[src/rtl/flood_pkg.sv]
// Shared constants and state encoding for the Flood-It game sequencer.
// Holds the board-size, colour-count and try-count limits plus the FSM state type.
package flood_pkg;

    localparam int SIZE_W  = 5;
    localparam int COLOR_W = 4;
    localparam int TRY_W   = 8;

    localparam int FLOOD_SIZE_MIN      = 2;
    localparam int FLOOD_SIZE_MAX      = 14;
    localparam int FLOOD_SIZE_DEFAULT  = 6;
    localparam int FLOOD_COLOR_MIN     = 3;
    localparam int FLOOD_COLOR_MAX     = 6;
    localparam int FLOOD_COLOR_DEFAULT = 4;
    localparam int FLOOD_TRY_CAP       = 99;

    localparam logic [2:0] ST_SET_SIZE  = 3'd0;
    localparam logic [2:0] ST_SET_COLOR = 3'd1;
    localparam logic [2:0] ST_PLAY      = 3'd2;
    localparam logic [2:0] ST_WON       = 3'd3;
    localparam logic [2:0] ST_LOST      = 3'd4;

    typedef enum logic [2:0] {
        SET_SIZE  = ST_SET_SIZE,
        SET_COLOR = ST_SET_COLOR,
        PLAY      = ST_PLAY,
        WON       = ST_WON,
        LOST      = ST_LOST
    } state_t;

endpackage

[src/rtl/flood_try_budget.sv]
// Move budget for a new game: SIZE + (SIZE*COLOR_NUM)/2, clipped to the try cap.
// Purely combinational; the sequencer samples it on the start edge.
module flood_try_budget
    import flood_pkg::*;
#(
    parameter int TRY_CAP = FLOOD_TRY_CAP
) (
    input  logic [SIZE_W-1:0]  SIZE,
    input  logic [COLOR_W-1:0] COLOR_NUM,
    output logic [TRY_W-1:0]   TOTAL_TRIES
);

    logic [8:0] product;
    logic [8:0] sum;

    // Widest input pair (31 x 15) still fits 9 bits, and so does the sum.
    assign product     = {4'b0, SIZE} * {5'b0, COLOR_NUM};
    assign sum         = {4'b0, SIZE} + {1'b0, product[8:1]};
    assign TOTAL_TRIES = (sum > 9'(TRY_CAP)) ? TRY_W'(TRY_CAP) : sum[TRY_W-1:0];

endmodule

[src/rtl/flood_game_ctrl.sv]
// Flood-It game sequencer: setup of board size / colour count, move counting
// against a budget, and win/lose reporting for the seven-segment display.
module flood_game_ctrl
    import flood_pkg::*;
#(
    parameter int SIZE_MIN      = FLOOD_SIZE_MIN,
    parameter int SIZE_MAX      = FLOOD_SIZE_MAX,
    parameter int SIZE_DEFAULT  = FLOOD_SIZE_DEFAULT,
    parameter int COLOR_MIN     = FLOOD_COLOR_MIN,
    parameter int COLOR_MAX     = FLOOD_COLOR_MAX,
    parameter int COLOR_DEFAULT = FLOOD_COLOR_DEFAULT,
    parameter int TRY_CAP       = FLOOD_TRY_CAP
) (
    input  logic               CLOCK,
    input  logic               RESET_N,
    input  logic               BTN_UP,
    input  logic               BTN_DOWN,
    input  logic               BTN_SEL,
    input  logic               BTN_START,
    input  logic               MOVE_VALID,
    input  logic               BOARD_DONE,
    output logic [SIZE_W-1:0]  SIZE,
    output logic [COLOR_W-1:0] COLOR_NUM,
    output logic               sORc,
    output logic               MODE,
    output logic [TRY_W-1:0]   TRIES,
    output logic [TRY_W-1:0]   TOTAL_TRIES,
    output logic               GAME_START,
    output logic               WIN,
    output logic               LOSE
);

    state_t             state_q, state_d;
    logic [SIZE_W-1:0]  size_d;
    logic [COLOR_W-1:0] color_d;
    logic               sorc_d, mode_d, game_start_d, win_d, lose_d;
    logic [TRY_W-1:0]   tries_d, total_d, tries_inc, budget;
    // Counts down the cycles after a start in which BOARD_DONE is still stale.
    logic [1:0]         hold_q, hold_d;
    logic               adjust;

    flood_try_budget #(.TRY_CAP(TRY_CAP)) u_budget (
        .SIZE        (SIZE),
        .COLOR_NUM   (COLOR_NUM),
        .TOTAL_TRIES (budget)
    );

    assign tries_inc = (TRIES < TRY_W'(TRY_CAP)) ? TRIES + 1'b1 : TRIES;
    assign adjust    = BTN_UP ^ BTN_DOWN;

    always_comb begin
        // NOTE: every signal gets a default first so no path infers a latch.
        state_d      = state_q;
        size_d       = SIZE;
        color_d      = COLOR_NUM;
        sorc_d       = sORc;
        mode_d       = MODE;
        tries_d      = TRIES;
        total_d      = TOTAL_TRIES;
        game_start_d = 1'b0;
        win_d        = WIN;
        lose_d       = LOSE;
        hold_d       = hold_q;

        case (state_q)
            SET_SIZE, SET_COLOR: begin
                if (BTN_START) begin
                    state_d      = PLAY;
                    mode_d       = 1'b1;
                    tries_d      = '0;
                    total_d      = budget;
                    game_start_d = 1'b1;
                    hold_d       = 2'd2;
                end else if (BTN_SEL) begin
                    state_d = (state_q == SET_SIZE) ? SET_COLOR : SET_SIZE;
                    sorc_d  = (state_q == SET_COLOR);
                end else if (adjust && state_q == SET_SIZE) begin
                    if (BTN_UP && SIZE < SIZE_W'(SIZE_MAX))
                        size_d = SIZE + 1'b1;
                    else if (BTN_DOWN && SIZE > SIZE_W'(SIZE_MIN))
                        size_d = SIZE - 1'b1;
                end else if (adjust) begin
                    if (BTN_UP && COLOR_NUM < COLOR_W'(COLOR_MAX))
                        color_d = COLOR_NUM + 1'b1;
                    else if (BTN_DOWN && COLOR_NUM > COLOR_W'(COLOR_MIN))
                        color_d = COLOR_NUM - 1'b1;
                end
            end

            PLAY: begin
                if (BTN_START) begin
                    state_d = SET_SIZE;
                    mode_d  = 1'b0;
                    sorc_d  = 1'b1;
                end else begin
                    if (MOVE_VALID)
                        tries_d = tries_inc;
                    if (hold_q != 2'd0)
                        hold_d = hold_q - 1'b1;
                    // A done board outranks a spent budget on the same edge.
                    if (BOARD_DONE && hold_q == 2'd0) begin
                        state_d = WON;
                        win_d   = 1'b1;
                    end else if (MOVE_VALID && tries_inc == TOTAL_TRIES) begin
                        state_d = LOST;
                        lose_d  = 1'b1;
                    end
                end
            end

            WON, LOST: begin
                if (BTN_START) begin
                    state_d = SET_SIZE;
                    mode_d  = 1'b0;
                    sorc_d  = 1'b1;
                    win_d   = 1'b0;
                    lose_d  = 1'b0;
                end
            end

            default: state_d = SET_SIZE;
        endcase
    end

    always_ff @(posedge CLOCK or negedge RESET_N) begin
        if (!RESET_N) begin
            state_q     <= SET_SIZE;
            SIZE        <= SIZE_W'(SIZE_DEFAULT);
            COLOR_NUM   <= COLOR_W'(COLOR_DEFAULT);
            sORc        <= 1'b1;
            MODE        <= 1'b0;
            TRIES       <= '0;
            TOTAL_TRIES <= '0;
            GAME_START  <= 1'b0;
            WIN         <= 1'b0;
            LOSE        <= 1'b0;
            hold_q      <= '0;
        end else begin
            // NOTE: non-blocking so every register samples pre-edge values.
            state_q     <= state_d;
            SIZE        <= size_d;
            COLOR_NUM   <= color_d;
            sORc        <= sorc_d;
            MODE        <= mode_d;
            TRIES       <= tries_d;
            TOTAL_TRIES <= total_d;
            GAME_START  <= game_start_d;
            WIN         <= win_d;
            LOSE        <= lose_d;
            hold_q      <= hold_d;
        end
    end

endmodule

[config.mk]
export PLATFORM = asap7
export DESIGN_NAME = flood_game_ctrl
export DESIGN_NICKNAME = d
export VERILOG_FILES = /design/src/rtl/flood_pkg.sv /design/src/rtl/flood_try_budget.sv /design/src/rtl/flood_game_ctrl.sv
export SDC_FILE = /design/constraint.sdc
export NUM_CORES = 1
export LEC_CHECK = 0
export BUFFER_PORTS_ARGS = -buffer_cell BUFx2_ASAP7_75t_R
export CAP_MARGIN = 40
export CORE_UTILIZATION = 54
export CORNER = BC
export DETAILED_ROUTE_END_ITERATION = 10
export PLACE_DENSITY = 0.86
export SLEW_MARGIN = 20
export SYNTH_ARGS = -nofsm -noshare
export SYNTH_HDL_FRONTEND = slang
export SYNTH_SLANG_ARGS = --single-unit
[constraint.sdc]
# times in ps, capacitances in fF
create_clock -name CLOCK -period 440 [get_ports CLOCK]
set_clock_uncertainty 10 [all_clocks]
set_input_delay 88 -clock CLOCK [delete_from_list [all_inputs] [get_ports CLOCK]]
set_output_delay 88 -clock CLOCK [all_outputs]
set_load 2 [all_outputs]
==> results.py, run 1 <==
metrics = {
    "run_status": {
        "outcome": "finished, violations left",
        "violations": "setup timing",
    },
    "clock_tree": {
        "cts_buffers": 5,
        "tritoncts": "built",
        "cts_hold_buffers": 0,
        "clk_pin_slew_ps": 27,
        "cts_sinks": 34,
        "htree_num_levels": 2,
        "insertion_delay_ps": 40,
        "root_buffer": "BUFx2",
        "clock_path_buffers": 2,
    },
    "final_layout": {
        "antenna-diode-count": 0,
        "stdcell_count": 513,
        "drive_gt1_share_pct": 35.7,
        "area_growth_pct": 15.2,
        "register_area_um2": 12.9,
        "fill_cells": 405,
        "fin_util_pct": 63.7,
        "multi_input_area_um2": 30.1,
        "nNetsFinal": 461,
    },
    "synth": {
        "yosysTopAreaCell": "DFFASRHQNx1",
        "syn_inst": 367,
        "yosys_warnings": 1,
        "synth-seq-cells": 34,
        "seq_area_frac_synth_pct": 27.3,
        "yosys-top-cells-count": "INVx1, DFFASRHQNx1, AO21x1, NOR2x1, XNOR2x2",
        "synthArstFlopShare_pct": 100,
        "synthTopCellsByArea": "DFFASRHQNx1, XNOR2x2, AO21x1, NOR2x1, INVx1",
        "yosysMostFrequentCell": "INVx1",
        "ys_types": 44,
        "synth_area_um2": 47.1,
        "synth.top_cell.area_share_pct": 27.3,
        "postSynthAreaPerCell_um2": 0.128,
        "ys.flop_type": "DFFASRHQNx1",
    },
    "critical_path": {
        "cp-end-kind": "register",
        "crit_path_max_fanout": 4,
        "reg2reg_from": "COLOR_NUM[1]",
        "ff2ff_setup_slack_ps": -9,
        "crit_type": "register to register",
        "rr_endpoint": "TOTAL_TRIES[3]",
        "startpoint_type": "register",
        "worstPathRequired_ps": 456,
        "r2r_cells": 15,
        "arrival_ps": 465,
    },
    "flow_run": {
        "drv_cap": 0,
    },
    "timing": {
        "final.setup.worst_slack_ps": -8.90,
        "slew_violations": 0,
        "rsz0062_at_grt": "true",
        "maxSlewHeadroom_pct": 62.7,
        "fmax_mhz": 2230,
        "post-route-period-util_pct": 102,
        "finalSetupViolCount": 6,
        "whs_ps": 32.3,
        "tightest_slew_ps": 119,
        "timing_hold_violations_final": 0,
        "tns_ps": -38.8,
        "min_period_ps": 449,
    },
    "floorplanning": {
        "initial_core_util_pct": 55.3,
        "placementRows": 34,
        "core_area_um2": 85.3,
        "fp.dieW_um": 11.3,
        "dieHeight_um": 11.3,
        "die_area_um2": 129,
        "io_pins": 38,
    },
    "detailed_routing": {
        "drc": 0,
        "drt_first_pass_iters": 4,
        "vias": 3636,
        "drt_wl_total_um": 893,
        "postRouteAntennaNets": 0,
        "viasPerCell": 7.09,
        "wl_per_cell_um": 1.74,
        "drt-initial-drc-count": 89,
    },
    "hold_path": {
        "hp-start": "MODE",
        "worst_hold_path.num_cells": 1,
        "min_to": "MODE",
        "min_path_type": "register to register",
    },
    "global_routing": {
        "gr-usage-all-layers_pct": 8.86,
        "grt_pass1_vias": 3407,
        "gr-total-overflow": 0,
        "grt_pass1_wl_um": 1510,
        "grt_max_degree": 35,
    },
    "place": {
        "dp.cells": 503,
        "io_buffers": 36,
        "dpl.hpwl_um": 706,
        "gp_congestion": 0.528,
    },
}
cell usage in the layout, fill, tap and decap left out, types with 10 or more instances in the layout:
cell         count
AND2x2          10
INVx1           47
OA21x2          12
BUFx3           23
TIEHIx1         34
OR2x2           14
AO21x1          29
NAND2x1         15
NOR2x1          24
DFFASRHQNx1     34
AND3x1          11
OR3x1           14
BUFx2           41
XNOR2x2         24
AND4x1          12
critical path: stages, from the launching register on:
cell         delay (ps)
DFFASRHQNx1          55
NOR2x2               12
XNOR2x2              22
XNOR2x2              26
FAx1                 41
INVx1                17
FAx1                 49
FAx1                 23
INVx1                12
FAx1                 22
FAx1                 50
INVx1                14
NOR3x1               18
AO211x2              25
AO31x2               19
AO32x1               18
registers in the layout, summed over array words and instances (netlist names):
name / count
COLOR_NUM: 4
GAME_START: 1
LOSE: 1
MODE: 1
SIZE: 5
TOTAL_TRIES: 7
TRIES: 8
WIN: 1
hold_q: 2
sORc: 1
state_q: 3
final cells by class:
type,count,area share (%)
Timing Repair Buffer,62,9.35
Clock inverter,3,0.457
Multi-Input combinational cell,258,55.4
Tap cell,68,3.65
Clock buffer,5,0.672
Sequential cell,34,23.7
Inverter,48,3.89
Tie cell,35,2.82
worst max-delay path by stage:
stage | depth (start not counted) | start | slack (ps) | endpoint
6_report | 15 | COLOR_NUM[1] | -9 | TOTAL_TRIES[3]
5_1_grt | 15 | COLOR_NUM[1] | -24 | TOTAL_TRIES[3]
4_1_cts | 15 | COLOR_NUM[1] | -10 | TOTAL_TRIES[3]
3_5_place_dp | 15 | SIZE[2] | -31 | TOTAL_TRIES[4]
3_3_place_gp | 15 | COLOR_NUM[1] | -19 | TOTAL_TRIES[4]
2_1_floorplan | 16 | SIZE[2] | -26 | TOTAL_TRIES[4]
timing repair:
item                       in CTS  in global routing
setup endpoints to repair       6                  6
setup buffers                   2                  0
pin swaps                       6                  1
gates resized for setup         4                  0
per-layer routing:
| layer | share of wire (%) | global-route usage (%) | wire length, um | vias up |
|---|---|---|---|---|
| M7 | 0 | 0 | 0 | - |
| M6 | 0 | 0 | 0 | 0 |
| M5 | 2.1 | 1.57 | 19 | 0 |
| M4 | 11 | 1.96 | 97 | 30 |
| M3 | 54 | 19.9 | 483 | 252 |
| M2 | 33 | 19.3 | 292 | 1990 |
| M1 | - | - | - | 1364 |
kinds of logic after synthesis:
logic type / count (synthesis) / synth area share (%)
and+or+nand+nor: 120 / 24.1
AOI/OAI and AO/OA: 97 / 25.0
buffers and inverters: 73 / 8.78
DFF: 34 / 27.3
xor gates and xnor gates: 29 / 9.87
adders and majority gates: 12 / 4.73
other: 2 / 0.186
stage by stage:
| stage | area, um2 | setup slack (ps) |
|---|---|---|
| after global placement | 53.4 | -19.2 |
| after CTS | 54.3 | -9.78 |
| after global routing | 54.3 | -23.7 |
| after detailed placement | 53.4 | -30.9 |
| final | 54.3 | -8.90 |
| after floorplan | 48.7 | -26.2 |
Power of run 1 is left out: the tool's default activity adds up to more than one toggle a clock period on the data nets, which glitch-free logic cannot reach.
==> inputs of run 2 (changes only) <==
- CORE_UTILIZATION: 54 -> 59
- PLACE_DENSITY: 0.86 -> 0.88
- clock period: 440 -> 500 ps (I/O delays scaled with it)
==> run 2 against run 1 <==
The flow now finishes without violations. Sequential share of layout area rose by 0.51 points. Register-to-register slack better by 35 ps. Critical path depth unchanged. Worst hold slack worse by 0.78 ps.
==> results.py, run 2 (synthesis results as in run 1) <==
metrics = {
    "run_status": {
        "outcome": "complete, no violations",
    },
    "final_layout": {
        "area_growth_pct": 12.7,
        "layout_commonest_cell": "INVx1",
        "regMostFlops": "TRIES",
        "stdcell_count": 500,
        "drive_gt1_share_pct": 34.2,
        "antenna-diode-count": 0,
        "largest_reg_flops": 8,
        "top_regs": "TRIES: 8 flops, TOTAL_TRIES: 7 flops, SIZE: 5 flops",
        "nNetsFinal": 452,
        "layout_common_cells": "INVx1, BUFx2, DFFASRHQNx1, TIEHIx1, AO21x1",
    },
    "detailed_routing": {
        "postRouteAntennaNets": 0,
        "wl_m3_um": 473,
        "vias": 3555,
        "wl_per_cell_um": 1.73,
        "wl_m4_um": 90,
        "drc": 0,
        "drt_first_pass_iters": 2,
        "drt_wl_total_um": 865,
        "drt-initial-drc-count": 99,
        "m2_length_um": 288,
        "viasPerCell": 7.11,
    },
    "timing": {
        "fmax_mhz": 2110,
        "post-route-period-util_pct": 94.7,
        "maxSlewHeadroom_pct": 56.7,
        "min_period_ps": 474,
        "whs_ps": 31.6,
        "timing_hold_violations_final": 0,
        "tns_ps": 0,
        "finalSetupViolCount": 0,
        "rsz0062_at_grt": "false",
        "tightest_slew_ps": 138,
        "slew_violations": 0,
    },
    "clock_tree": {
        "root_buffer": "BUFx2",
        "insertion_delay_ps": 40,
        "htree_num_levels": 2,
        "cts_resized": 0,
        "tritoncts": "built",
        "cts_hold_buffers": 0,
        "clk_pin_slew_ps": 27,
        "cts_sinks": 34,
        "clock_path_buffers": 2,
        "cts_buffers": 5,
    },
    "floorplanning": {
        "dieHeight_um": 10.9,
        "io_pins": 38,
        "initial_core_util_pct": 61.2,
        "fp.dieW_um": 10.9,
        "die_area_um2": 120,
        "core_area_um2": 77.0,
        "placementRows": 32,
    },
    "critical_path": {
        "ff2ff_setup_slack_ps": 26,
        "critPathMaxStageDelay_ps": 55,
        "r2r_cells": 15,
        "cpMaxStageDelayCell": "FAx1",
        "crit_path_max_fanout": 5,
        "cp-end-kind": "register",
        "startpoint_type": "register",
        "crit_type": "register to register",
        "reg2reg_from": "SIZE[2]",
        "crit_chain": "NOR2x1 > XNOR2x2 > XNOR2x2 > FAx1 > INVx1 > FAx1 > FAx1 > INVx1 > FAx1 > FAx1 > INVx1 > NOR3x1 > AO211x2 > AO31x2 > AO32x1",
        "worstSetupStartpoint": "SIZE[2]",
        "path_common_cell": "FAx1",
        "arrival_ps": 490,
        "worstPathRequired_ps": 516,
        "rr_endpoint": "TOTAL_TRIES[4]",
        "cp-endpoint": "TOTAL_TRIES[4]",
    },
    "flow_run": {
        "drv_cap": 0,
    },
    "place": {
        "dpl.hpwl_um": 678,
        "gp_congestion": 0.538,
        "dp.cells": 485,
        "io_buffers": 36,
    },
    "global_routing": {
        "grt_pass1_wl_um": 1460,
        "grt_max_degree": 35,
        "gr-total-overflow": 0,
        "gr-usage-all-layers_pct": 8.96,
        "grt_pass1_vias": 3290,
    },
    "hold_path": {
        "min_path_type": "register to register",
    },
}
run 2: cell types whose count changed in the layout (fill, tap and decap cells not counted):
cell    previous run  this run
BUFx3             23        17
BUFx6f             3         0
NOR2x1            24        25
NOR2x2             1         0
run 2: worst min path at each step:
| stage | end | start | slack (ps) | cells after the start |
|---|---|---|---|---|
| after CTS | MODE | MODE | 32 | 1 |
| final | MODE | MODE | 32 | 1 |
| after floorplan | MODE | MODE | 29 | 1 |
| after global placement | MODE | MODE | 31 | 1 |
| after global routing | MODE | MODE | 33 | 1 |
| after detailed placement | MODE | MODE | 31 | 1 |
run 2: layout make-up:
class | instances | area, um2
Clock buffer | 5 | 0.365
Inverter | 48 | 2.11
Tie cell | 35 | 1.53
Clock inverter | 3 | 0.248
Tap cell | 64 | 1.87
Multi-Input combinational cell | 258 | 30.0
Sequential cell | 34 | 12.9
Fill cell | 406 | 23.8
Timing Repair Buffer | 53 | 4.11
run 2: metrics by stage:
step                setup slack [ps]  utilization (%)  area [um2]
floorplan                       19.0                -        48.6
global placement                16.4             67.4        51.9
detailed placement              2.83             67.4        51.9
CTS                            0.146             68.2        52.5
global route                    9.19             69.0        53.1
finish                          26.4             69.0        53.1
run 2: per-layer routing:
layer | share of wire [%] | global-route usage (%) | vias up
M5 | 1.4 | 1.38 | 0
M2 | 33 | 19.5 | 1954
M6 | 0 | 0 | 0
M7 | 0 | 0 | -
M4 | 10 | 2.16 | 23
M3 | 55 | 20.0 | 234
M1 | - | - | 1344
run 2: timing repair:
action | in CTS | in global routing
cloned | 0 | 0
setup endpoints to repair | 3 | 6
pin swaps | 1 | 4
setup buffers | 0 | 7
hold endpoints to repair | 0 | 0
run 2: worst max-delay path: cells and delay by family, from the launching register on:
family,cells,cell delay (ps)
simple gates,2,37
xor+xnor,2,50
buf+inv,3,45
fa+ha+maj,5,203
compound gates,3,67
flops,1,48
Power of run 2 is left out for the same reason.
